### src/rtl/vga_sync_decoder.sv
// vga_sync_decoder: locks to incoming hsync/vsync timing, rebuilds pixel coordinates and
// buffers active pixels as {rgb, frame_start} in a small FIFO with a valid/ready output.
module vga_sync_decoder #(
  parameter int CD = 12,
  parameter int HD = 640,
  parameter int HF = 16,
  parameter int HR = 96,
  parameter int HB = 48,
  parameter int VD = 480,
  parameter int VF = 10,
  parameter int VR = 2,
  parameter int VB = 33,
  parameter int FIFO_DEPTH = 16
) (
  input  logic          clk,
  input  logic          reset_n,
  input  logic          pix_en,
  input  logic          hsync,
  input  logic          vsync,
  input  logic [CD-1:0] rgb,
  output logic [CD:0]   so_data,
  output logic          so_valid,
  input  logic          so_ready,
  output logic [10:0]   x,
  output logic [10:0]   y,
  output logic          locked,
  output logic          frame_tick,
  output logic [7:0]    err_cnt,
  output logic          overflow,
  input  logic          clr_ovf
);
  localparam logic [10:0] HT_M1  = 11'(HD + HF + HR + HB - 1);
  localparam logic [10:0] VT_M1  = 11'(VD + VF + VR + VB - 1);
  localparam logic [10:0] H_SYNC = 11'(HD + HF);
  localparam logic [10:0] V_SYNC = 11'(VD + VF);
  localparam logic [10:0] H_ACT  = 11'(HD);
  localparam logic [10:0] V_ACT  = 11'(VD);
  localparam int AW = $clog2(FIFO_DEPTH);

  typedef enum logic [1:0] {SEARCH, TRACK, LOCKED} state_t;

  state_t          state;
  logic [10:0]     hcnt, vcnt, h_nat, v_nat;
  logic            hs_q, vs_q, hs_edge, vs_edge, h_wrap, mismatch;
  logic            push_req, push, pop, full;
  logic [CD:0]     mem [FIFO_DEPTH];
  logic [AW-1:0]   rd_ptr, wr_ptr;
  logic [AW:0]     count;

  // An edge is a mismatch when it lands anywhere but the position the free-running counters predict
  always_comb begin
    hs_edge  = pix_en && hs_q && !hsync;
    vs_edge  = pix_en && vs_q && !vsync;
    h_wrap   = hcnt == HT_M1;
    h_nat    = h_wrap ? '0 : hcnt + 11'd1;
    v_nat    = h_wrap ? (vcnt == VT_M1 ? '0 : vcnt + 11'd1) : vcnt;
    mismatch = (hs_edge != (h_nat == H_SYNC)) || (vs_edge != (h_nat == '0 && v_nat == V_SYNC));
    push_req = pix_en && state == LOCKED && hcnt < H_ACT && vcnt < V_ACT;
    full     = count == (AW+1)'(FIFO_DEPTH);
    pop      = so_valid && so_ready;
    push     = push_req && (!full || pop);
  end

  assign so_valid   = count != '0;
  assign so_data    = mem[rd_ptr];
  assign x          = hcnt;
  assign y          = vcnt;
  assign locked     = state == LOCKED;
  assign frame_tick = vs_edge && state == LOCKED;

  always_ff @(posedge clk or negedge reset_n)
    if (!reset_n) begin
      state   <= SEARCH;
      hcnt    <= '0;
      vcnt    <= '0;
      hs_q    <= 1'b1;
      vs_q    <= 1'b1;
      err_cnt <= '0;
    end else if (pix_en) begin
      hs_q  <= hsync;
      vs_q  <= vsync;
      hcnt  <= hs_edge ? H_SYNC : h_nat;
      vcnt  <= vs_edge ? V_SYNC : v_nat;
      state <= state == SEARCH ? (vs_edge ? TRACK : SEARCH) : mismatch ? SEARCH : vs_edge ? LOCKED : state;
      if (state != SEARCH && mismatch && err_cnt != 8'hff) err_cnt <= err_cnt + 8'd1;
    end

  always_ff @(posedge clk or negedge reset_n)
    if (!reset_n) begin
      rd_ptr   <= '0;
      wr_ptr   <= '0;
      count    <= '0;
      overflow <= 1'b0;
    end else begin
      if (push) wr_ptr <= wr_ptr + AW'(1);
      if (pop) rd_ptr <= rd_ptr + AW'(1);
      count    <= count + (AW+1)'(push) - (AW+1)'(pop);
      overflow <= (push_req && full && !pop) || (overflow && !clr_ovf);
    end

  always_ff @(posedge clk)
    if (push) mem[wr_ptr] <= {rgb, hcnt == '0 && vcnt == '0};
endmodule

### config.mk
export PLATFORM = ihp-sg13g2
export DESIGN_NAME = vga_sync_decoder
export DESIGN_NICKNAME = d
export VERILOG_FILES = /design/src/rtl/vga_sync_decoder.sv
export SDC_FILE = /design/constraint.sdc
export NUM_CORES = 1
export LEC_CHECK = 0
export BUFFER_PORTS_ARGS = -buffer_cell sg13g2_buf_4
export CAP_MARGIN = 0
export CORE_MARGIN = 20
export CORE_UTILIZATION = 60
export DETAILED_ROUTE_END_ITERATION = 10
export PLACE_DENSITY = 0.91
export SYNTH_ARGS = -nofsm -noshare
export SYNTH_HDL_FRONTEND = slang
export SYNTH_SLANG_ARGS = --single-unit
### constraint.sdc
create_clock -name clk -period 2.7 [get_ports clk]
set_clock_uncertainty 0.15 [all_clocks]
set_input_delay 0.675 -clock clk [delete_from_list [all_inputs] [get_ports clk]]
set_output_delay 0.675 -clock clk [all_outputs]
set_load 0.01 [all_outputs]
# After elaboration in Yosys (flattened, before gate mapping)
# Memories as Yosys holds them, arrays and structs flattened.
# Cells that the tools add are included.
# totals
latch_bits	0
elab_cells	74
n_memories	1
ramBits	208
output_inout_bits	47
regBits	48
inputBits	19
mem_bits_ro	0
# mem_list
name	depth	word_bits	rd	rd_clocked_by_memory_dff	wr	line_no	text
mem	16	13	1	0	1	46	logic [CD:0] mem [FIFO_DEPTH];
# op_classes
reduce_logical	34
div_mod_pow	0
n_mul	0
n_bitwise	0
eq_ne	9
n_shift	0
order_cmp	2
n_mux	11
add_sub_neg	7
# ops
op	count
$mux W11	5
$eq A11 B10 Y1 const B	3
$logic_not A11 Y1	3
$add A11 B1 Y11 const B	2
$logic_and A1 B1 Y1	17
$eq A11 B9 Y1 const B	1
$lt A11 B10 Y1 const B	1
$lt A11 B9 Y1 const B	1
$add A4 B1 Y4 const B	2
$add A8 B1 Y8 const B	1
$ne A8 B8 Y1 const B	1
$mux W2	3
$add A5 B1 Y5	1
$eq A5 B5 Y1 const B	1
$logic_not A1 Y1	5
$reduce_bool A5 Y1	1
$sub A5 B1 Y5	1
$reduce_and A2 Y1	2
$logic_or A1 B1 Y1	3
$mux W1	3
$reduce_bool A3 Y1	1
$eq A2 B2 Y1 const B	1
$logic_not A2 Y1	1
$ne A1 B1 Y1	2
$reduce_bool A2 Y1	1

# Logic depth before layout (Yosys ltp)
# Gate-level depths: netlist (run 1).
# logic_depth
ltp_word	10
depth_mapped	13

# Least setup slack after synthesis (run 1)
# No wires, ideal clock.
# synth_timing
path_type	in2reg
startpoint	in pix_en
endpoint	mem mem[13][10] (netlist name)
arrival_time_ns	1.996
required_ns	2.428
stages	11
path_slack_ns	0.431
cell_sequence	buf_1 -> nand4_1 -> nor2b_2 -> and2_1 -> buf_1 -> nand2_1 -> or2_1 -> buf_1 -> nor2_1 -> buf_2 -> mux2_1
# synth_via
elab_chain_cells	6
# synth_rtl
item	line_no	text
from (decl)	17	input logic pix_en,
$logic_and A1 B1 Y1 (3 in a row)	58	push_req = pix_en && state == LOCKED && hcnt < H_ACT && vcnt < V_ACT;
$logic_and A1 B1 Y1	61	push = push_req && (!full || pop);
$mux W1	102	if (push) mem[wr_ptr] <= {rgb, hcnt == '0 && vcnt == '0};
$mux W1 (not written as such)	102	
to (decl)	46	
# No other way between the ends.

# Final worst setup path (run 1)
# layout_timing
startpoint	reg rd_ptr[0]
endpoint	out so_data[3]
# layout_via
elab_chain_cells	1
# layout_rtl
item	line_no	text
from (decl)	47	logic [AW-1:0] rd_ptr, wr_ptr;
from (signal assigned)	96	if (pop) rd_ptr <= rd_ptr + AW'(1);
$mem_v2 Z16 W13	n/a	
to (decl)	21	output logic [CD:0] so_data,
# No other way between the ends.

==> results.py, run 1 <==
metrics = {
    "outcome": {
        "status": "complete, no violations",
    },
    "finish": {
        "n_fill_cell": 1347,
        "design_area_um2": 26600,
        "fin_util_pct": 72.95,
        "finalNonFillerCells": 1250,
        "multi_input_area_um2": 8996,
        "seq_area_um2": 12540,
        "nNetsFinal": 1271,
        "antenna_cells": 0,
        "syn2layout_area_growth_pct": 18.69,
        "drive_above_1_share_pct": 9.760,
    },
    "sta": {
        "rsz0062_at_grt": "no",
        "setup_viol": 0,
        "slew_headroom_pct": 83.17,
        "min_period_over_period_pct": 92.87,
        "setup_tns_ns": 0,
        "max_freq_mhz": 398.8,
        "worstMarginPinSlew_ns": 0.4221,
        "min_period_ns": 2.508,
        "maxSlewViolCount": 0,
        "drv_fanout": 0,
        "final-hold-violation-count": 0,
    },
    "floorplanning": {
        "die_width_um": 233.3,
        "tap_cells": 0,
        "io_pins": 66,
        "dieArea_um2": 54420,
        "coreArea_um2": 36470,
        "die_y_um": 233.3,
        "num_rows": 50,
        "start_util_pct": 61.46,
    },
    "synth": {
        "ys_seq_area_share_pct": 55.95,
        "yosys_warnings": 1,
        "synth_commonest_cells": "256 x dfrbpq_1, 212 x mux2_1, 71 x buf_1",
        "synth-seq-cells": 256,
        "synth_cell_type_count": 33,
        "yosysTopAreaCellShare_pct": 55.95,
        "syn-mean-instance-area_um2": 24.44,
        "yosys.cell_count.top_type": "dfrbpq_1",
        "synth_flop_cell": "dfrbpq_1",
        "netlist_area_um2": 22410,
        "syn_inst": 917,
        "yosys-top-cells-area": "dfrbpq_1 56%, mux2_1 17%, mux4_1 11%",
        "yosys.area.top_type": "dfrbpq_1",
    },
    "worst_setup_path": {
        "cp_slowest_cell": "mux4_1",
        "r2r_cells": 9,
        "cp.arrival_ns": 1.68,
        "worstPathCellList": "buf_4 -> buf_2 -> mux4_1 -> mux4_1 -> buf_4",
        "r2r_start": "x[1]",
        "reg2reg_slack_ns": 0.36,
        "crit_path_start_kind": "register",
        "cp_max_fo": 8,
        "crit_type": "reg -> out",
        "end_kind": "output port",
        "max_stage_delay_ns": 0.32,
        "crit_start": "rd_ptr[0]",
        "reg2reg_to": "err_cnt[0]",
        "worstPathRequired_ns": 1.88,
    },
    "drt": {
        "vias": 8150,
        "avgViaCountPerCell": 6.520,
        "wirelength_um": 41180,
        "drtPass1Iterations": 4,
        "avgRoutedWirePerCell_um": 32.94,
        "drc": 0,
        "ant_nets": 0,
        "drt_iter0_drc": 564,
    },
    "clock_network": {
        "clockBufferDepth": 3,
        "cts_tree": "built",
        "cts_sinks": 256,
        "cts_setup_buffers": 0,
        "clock_latency_ns": 0.30,
        "cts_buffers": 41,
        "cts_root_buf": "buf_8",
        "htreeDepth": 3,
        "cts_resized": 0,
        "cts_hold_buf": 0,
        "clkTransAtPathRegs_ns": 0.03,
    },
    "hold_path": {
        "min_delay_worst_endpoint": "err_cnt[4]",
        "hp-class": "reg -> reg",
        "hold_depth": 1,
        "min-delay-start": "err_cnt[4]",
    },
    "placement": {
        "gp_congestion": 0.5253,
        "placedCellCount": 1209,
        "dpl.hpwl_um": 29140,
        "place_area_um2": 24940,
        "io_buffer_count": 65,
    },
    "power": {
        "powerDensity_nw_per_um2": 411.7,
        "total_power_uw": 10950,
        "peakVddDrop_uv": 6742,
        "p_leak_uw": 0.8272,
    },
    "global_routing": {
        "track_usage_pct": 9.979,
        "grt_max_degree": 9,
        "grt_first_pass_wirelength_um": 62600,
        "grt_overflow_total": 0,
        "antenna_found_initial": 0,
        "grt_pass1_vias": 8382,
    },
    "run": {
        "drv_cap": 0,
    },
}
## area by class of cell
| type | count | area share (%) |
|---|---|---|
| Timing Repair Buffer | 181 | 6.848 |
| Sequential cell | 256 | 47.14 |
| Multi-Input combinational cell | 551 | 33.82 |
| Tie cell | 208 | 5.675 |
| Inverter | 13 | 0.2660 |
| Clock buffer | 41 | 6.254 |
## layout by cell type, fill, tap and decap left out, types with 4 or more instances in the layout
cell type	n
mux4_1	65
xnor2_1	9
a21o_1	6
nor4_1	8
nand2b_1	11
nor2b_1	8
nand2_1	41
buf_8	9
a21oi_1	20
buf_2	8
and2_1	11
xor2_1	18
or2_1	6
mux2_1	212
buf_16	32
buf_4	68
nor3_1	10
nor2_1	31
tiehi	208
nand3_1	23
o21ai_1	36
or3_1	4
buf_1	105
dfrbpq_1	256
inv_1	13
nand4_1	14
## through the flow
step,hold WS (ns),setup WS [ns]
global placement,0.1233,0.3552
floorplan,0.1150,0.4314
detailed placement,0.1292,0.3114
finish,0.1476,0.1924
global route,0.1617,0.09652
CTS,0.1501,0.1581
## kinds of logic (layout without fill, tap and decap cells)
| group | count (synthesis) | after routing | share of synthesized area (%) |
|---|---|---|---|
| other | 1 | 208 | 0.03238 |
| AOI/OAI and AO/OA | 66 | 66 | 2.833 |
| muxes | 277 | 277 | 28.21 |
| xor gates and xnor gates | 27 | 27 | 1.749 |
| DFF | 256 | 256 | 55.95 |
| buffers and inverters | 109 | 235 | 3.878 |
| and+or+nand+nor | 181 | 181 | 7.342 |
## where the power goes
| group | switching [uW] | internal [uW] |
|---|---|---|
| Sequential | 238 | 5600 |
| Combinational | 703 | 1370 |
| Clock | 1070 | 1960 |
| Total | 2010 | 8940 |
## metal layers
layer / vias to the layer above / wire [um] / GRT usage, % / part of all wire (%)
Metal5: - / 35 / 0 / 0.085
Metal4: 6 / 1976 / 0.3613 / 4.8
Metal3: 292 / 16990 / 14.63 / 41
Metal2: 3809 / 22180 / 26.26 / 54
Metal1: 4043 / - / - / -
## worst max-delay path by stage
stage | end | slack (ns) | depth (start not counted)
floorplan | mem[13][10] | 0.43 | 11
global placement | mem[9][1] | 0.36 | 9
detailed placement | mem[4][2] | 0.31 | 9
CTS | so_data[3] | 0.16 | 5
global route | so_data[5] | 0.1 | 5
finish | so_data[3] | 0.19 | 5
## worst max-delay path: cells and delay by family, from the launching register on
family	cells	cell delay, ns
multiplexers	2	0.53
buffers and inverters	3	0.55
flip-flops	1	0.31
## sequential cells by signal, indices dropped and copies added, names as in the netlist
| signal | flops |
|---|---|
| count | 5 |
| err_cnt | 8 |
| state | 2 |
| mem | 208 |
| wr_ptr | 4 |
| hs_q | 1 |
| y | 11 |
| x | 11 |
| rd_ptr | 4 |
| overflow | 1 |
| vs_q | 1 |
No activity file was read; power rests on OpenSTA's default activity.
==> inputs of run 2 (changes only) <==
--- a/config.mk
+++ b/config.mk
@@ -8,9 +8,9 @@
 export BUFFER_PORTS_ARGS = -buffer_cell sg13g2_buf_4
 export CAP_MARGIN = 0
 export CORE_MARGIN = 20
-export CORE_UTILIZATION = 60
+export CORE_UTILIZATION = 54
 export DETAILED_ROUTE_END_ITERATION = 10
-export PLACE_DENSITY = 0.91
+export PLACE_DENSITY = 0.83
 export SYNTH_ARGS = -nofsm -noshare
 export SYNTH_HDL_FRONTEND = slang
 export SYNTH_SLANG_ARGS = --single-unit
==> run 2 against run 1 <==
Against the previous run:
- power decreased by 0.39%
- clock power about the same
- sequential share of layout area barely moved
- critical endpoint is now so_data[5]
- largest power group unchanged
- highest routed layer is now Metal4
==> results.py, run 2 (synthesis gave the netlist of run 1 again) <==
metrics = {
    "sta": {
        "worstMarginPinSlew_ns": 0.4499,
        "setup_tns_ns": 0,
        "maxSlewViolCount": 0,
        "min_period_ns": 2.419,
        "min_period_over_period_pct": 89.59,
        "hold-worst-slack_ns": 0.1329,
        "fin_ws_ns": 0.2810,
        "final-hold-violation-count": 0,
        "slew_headroom_pct": 82.06,
        "max_freq_mhz": 413.4,
        "rsz0062_at_grt": "no",
        "drv_fanout": 0,
        "setup_viol": 0,
    },
    "clock_network": {
        "htreeDepth": 3,
        "cts_setup_buffers": 0,
        "cts_hold_buf": 0,
        "cts_tree": "built",
        "clkTransAtPathRegs_ns": 0.02,
        "clockBufferDepth": 3,
        "clock_latency_ns": 0.29,
        "cts_root_buf": "buf_8",
        "cts_buffers": 41,
        "cts_sinks": 256,
        "cts_resized": 0,
    },
    "outcome": {
        "status": "complete, no violations",
    },
    "placement": {
        "io_buffer_count": 65,
        "place_area_um2": 24930,
        "gp_congestion": 0.5211,
        "place_ws_ns": 0.2996,
        "dpl.hpwl_um": 28280,
    },
    "worst_setup_path": {
        "cp.arrival_ns": 1.59,
        "crit_path_start_kind": "register",
        "max_stage_delay_ns": 0.37,
        "worstPathCellList": "buf_8 -> buf_4 -> mux4_1 -> mux4_1 -> buf_4",
        "cp_max_fo": 8,
        "critPathTopFamily": "multiplexers",
        "cp_slowest_cell": "dfrbpq_1",
        "end_kind": "output port",
        "cp_num_buf_inv": 3,
        "crit_type": "reg -> out",
        "worstPathRequired_ns": 1.88,
    },
    "global_routing": {
        "grt_max_degree": 9,
        "track_usage_pct": 8.554,
        "grt_overflow_total": 0,
        "grt_first_pass_wirelength_um": 59050,
        "antenna_found_initial": 0,
        "grt_pass1_vias": 8343,
    },
    "drt": {
        "drt_iter0_drc": 427,
        "drtPass1Iterations": 4,
        "drc": 0,
        "wirelength_um": 38130,
        "avgViaCountPerCell": 6.219,
        "ant_nets": 0,
        "avgRoutedWirePerCell_um": 30.65,
        "vias": 7736,
    },
    "run": {
        "drv_cap": 0,
    },
    "floorplanning": {
        "tap_cells": 0,
        "num_rows": 53,
        "die_y_um": 243.7,
        "start_util_pct": 54.97,
        "coreArea_um2": 40770,
        "dieArea_um2": 59400,
        "die_width_um": 243.7,
        "io_pins": 66,
    },
    "finish": {
        "top_register": "mem",
        "largest_reg_flops": 208,
        "drive_above_1_share_pct": 9.968,
        "nNetsFinal": 1265,
        "final_common_cell": "dfrbpq_1",
        "most-common-layout-cells": "256 x dfrbpq_1, 212 x mux2_1, 208 x tiehi",
        "syn2layout_area_growth_pct": 18.67,
        "antenna_cells": 0,
        "design_area_um2": 26600,
    },
    "hold_path": {
        "hp-class": "reg -> reg",
    },
    "power": {
        "p_leak_uw": 1.079,
        "total_power_uw": 10910,
        "intPower_uw": 8949,
        "pwr-share-comb_pct": 18.8,
        "power_frac_seq_pct": 53.6,
        "powerDensity_nw_per_um2": 410.2,
        "swShare_pct": 17.98,
        "peakVddDrop_uv": 4284,
        "clock_power_share_pct": 27.6,
        "power_switching_uw": 1961,
    },
}
## run 2: cell type report
type | instances | area, um^2
Fill cell | 1778 | 14180
Sequential cell | 256 | 12540
Multi-Input combinational cell | 551 | 8996
Timing Repair Buffer | 175 | 1816
Clock buffer | 41 | 1664
Tie cell | 208 | 1510
Inverter | 13 | 70.76
## run 2: metrics by stage
| step | instances | utilization [%] |
|---|---|---|
| global route | 1244 | 65.23 |
| detailed placement | 1203 | 61.15 |
| floorplan | 1124 | - |
| CTS | 1244 | 65.23 |
| finish | 1244 | 65.23 |
| global placement | 1203 | 61.15 |
## run 2: worst register-to-register path: stages (launching register included)
cell and delay, ns:
dfrbpq_1 0.21, buf_1 0.16, and4_1 0.22, nand3_1 0.10, nor4_1 0.40, mux2_1 0.27
nor4_2 0.15, a22oi_1 0.14, buf_1 0.19, a21oi_2 0.12, mux2_1 0.17
## run 2: final timing paths
kind	startpoint	to	slack, ns	depth (start not counted)
worst max-delay path	rd_ptr[0]	so_data[5]	0.28	5
worst min-delay path	wr_ptr[3]	wr_ptr[3]	0.13	1
worst max register to register	x[0]	err_cnt[6]	0.30	10
worst min register to register	wr_ptr[3]	wr_ptr[3]	0.13	1
max in group asynchronous	reset_n	x[1]	1.44	3
min in group asynchronous	reset_n	err_cnt[7]	0.43	1
## run 2: metal layers
metal / global-route usage, % / wire length (um) / up-vias
Metal1: - / - / 4030
Metal2: 21.13 / 20370 / 3568
Metal3: 13.70 / 17010 / 138
Metal4: 0.1705 / 748 / 0
Metal5: 0 / 0 / -
## run 2: power by group through the flow
stage	clock [uW]	sequential, uW	combinational [uW]
final	3010	5850	2050
after global routing	3170	5880	2160
after CTS	3030	5850	2060
after detailed placement	0	5880	2050
after global placement	0	5870	2040
after floorplan	0	5760	1700
==> inputs of run 3 (changes only) <==
--- a/config.mk
+++ b/config.mk
@@ -9,6 +9,7 @@
 export CAP_MARGIN = 0
 export CORE_MARGIN = 20
 export CORE_UTILIZATION = 54
+export CTS_BUF_LIST = sg13g2_buf_8
 export DETAILED_ROUTE_END_ITERATION = 10
 export PLACE_DENSITY = 0.83
 export SYNTH_ARGS = -nofsm -noshare
==> run 3 against run 2 <==
Against the previous run:
- critical path depth is the same
- final area decreased by 2.6%
- first-iteration DRC count decreased by 11%
- die area did not move
- power shrank 9.2%
- highest routed layer unchanged
- critical endpoint unchanged
- sequential power about the same
- fmax grew 0.55%
==> results.py, run 3 (synthesis gave the netlist of run 1 again) <==
metrics = {
    "drt": {
        "metal3_length_um": 17000,
        "drt_iter0_drc": 380,
        "drtPass1Iterations": 4,
        "avgRoutedWirePerCell_um": 29.88,
        "drc": 0,
        "ant_nets": 0,
        "wl_metal4_um": 645,
        "vias": 7616,
        "wl_metal2_um": 19530,
        "avgViaCountPerCell": 6.122,
        "wirelength_um": 37170,
    },
    "sta": {
        "hold-worst-slack_ns": 0.1368,
        "rsz0062_at_grt": "no",
        "drv_fanout": 0,
        "maxSlewViolCount": 0,
        "slew_headroom_pct": 81.74,
        "min_period_over_period_pct": 89.11,
        "setup_tns_ns": 0,
        "final-hold-violation-count": 0,
        "min_period_ns": 2.406,
        "setup_viol": 0,
        "max_freq_mhz": 415.6,
        "worstMarginPinSlew_ns": 0.4579,
        "fin_ws_ns": 0.2941,
    },
    "finish": {
        "final_common_cell": "dfrbpq_1",
        "finalNonFillerCells": 1244,
        "nNetsFinal": 1265,
        "drive_above_1_share_pct": 9.968,
        "antenna_cells": 0,
        "top_register": "mem",
        "largest_reg_flops": 208,
        "fin_util_pct": 63.52,
        "most-common-layout-cells": "256 x dfrbpq_1, 212 x mux2_1, 208 x tiehi",
        "syn2layout_area_growth_pct": 15.56,
    },
    "worst_setup_path": {
        "reg2reg_to": "err_cnt[6]",
        "r2r_cells": 10,
        "cp.arrival_ns": 1.58,
        "reg2reg_slack_ns": 0.31,
        "cp_max_fo": 8,
        "worstPathRequired_ns": 1.88,
        "r2r_start": "x[0]",
        "crit_start": "rd_ptr[0]",
        "crit_type": "reg -> out",
        "end_kind": "output port",
        "crit_path_start_kind": "register",
    },
    "global_routing": {
        "grt_overflow_total": 0,
        "grt_max_degree": 9,
        "antenna_found_initial": 0,
        "grt_first_pass_wirelength_um": 58100,
        "grt_pass1_vias": 8301,
        "track_usage_pct": 8.384,
    },
    "clock_network": {
        "cts_root_buf": "buf_8",
        "cts_tree": "built",
        "clkTransAtPathRegs_ns": 0.03,
        "cts_buffers": 41,
        "htreeDepth": 3,
        "cts_resized": 0,
        "clock_latency_ns": 0.28,
        "cts_hold_buf": 0,
        "clockBufferDepth": 3,
        "cts_setup_buffers": 0,
        "cts_sinks": 256,
    },
    "power": {
        "p_leak_uw": 1.100,
        "pwr-share-comb_pct": 20.7,
        "clock_power_share_pct": 20.4,
        "peakVddDrop_uv": 3660,
        "power_switching_uw": 1807,
        "swShare_pct": 18.25,
        "powerDensity_nw_per_um2": 382.4,
        "intPower_uw": 8095,
        "power_frac_seq_pct": 58.9,
    },
    "placement": {
        "io_buffer_count": 65,
        "place_ws_ns": 0.2996,
        "dpl.hpwl_um": 28280,
        "gp_congestion": 0.5211,
        "placedCellCount": 1203,
    },
    "floorplanning": {
        "dieArea_um2": 59400,
        "die_y_um": 243.7,
        "tap_cells": 0,
        "coreArea_um2": 40770,
        "io_pins": 66,
        "num_rows": 53,
        "start_util_pct": 54.97,
        "die_width_um": 243.7,
    },
    "hold_path": {
        "min-delay-start": "wr_ptr[3]",
        "hold_depth": 1,
        "hp-class": "reg -> reg",
        "min_delay_worst_endpoint": "wr_ptr[3]",
    },
    "outcome": {
        "status": "complete, no violations",
    },
    "run": {
        "drv_cap": 0,
    },
}
run 3: worst max path at each step:
stage,to,cells after the start
after floorplan,mem[13][10],11
after global routing,err_cnt[6],10
after detailed placement,mem[0][12],9
final,so_data[5],5
after global placement,mem[0][5],9
after CTS,so_data[5],5
run 3: critical path, cell delays in order (launching register included):
cell and delay (ns):
dfrbpq_1 0.37, buf_8 0.19, buf_4 0.18, mux4_1 0.28, mux4_1 0.20, buf_4 0.08
run 3: area by class of cell:
class                           instances  area, um^2
Fill cell                            1838       14870
Clock buffer                           41       967.1
Sequential cell                       256       12540
Timing Repair Buffer                  175        1816
Tie cell                              208        1510
Multi-Input combinational cell        551        8996
Inverter                               13       70.76
run 3: stage by stage:
step / instance area (um^2) / power [uW]
2_1_floorplan: 23920 / 7465
3_3_place_gp: 24930 / 7910
3_5_place_dp: 24930 / 7932
4_1_cts: 25900 / 9924
5_1_grt: 25900 / 10190
6_report: 25900 / 9904
run 3: power groups by stage:
stage	logic, uW	clock network, uW	registers [uW]
floorplan	1700	0	5760
global route	2150	2180	5860
detailed placement	2050	0	5880
finish	2050	2030	5830
global placement	2040	0	5870
CTS	2050	2040	5830
run 3: per-layer routing:
| metal | GRT usage [%] | part of all wire (%) | vias to the layer above |
|---|---|---|---|
| Metal4 | 0.07414 | 1.7 | 0 |
| Metal5 | 0 | 0 | - |
| Metal2 | 20.36 | 53 | 3450 |
| Metal3 | 13.78 | 46 | 129 |
| Metal1 | - | - | 4037 |
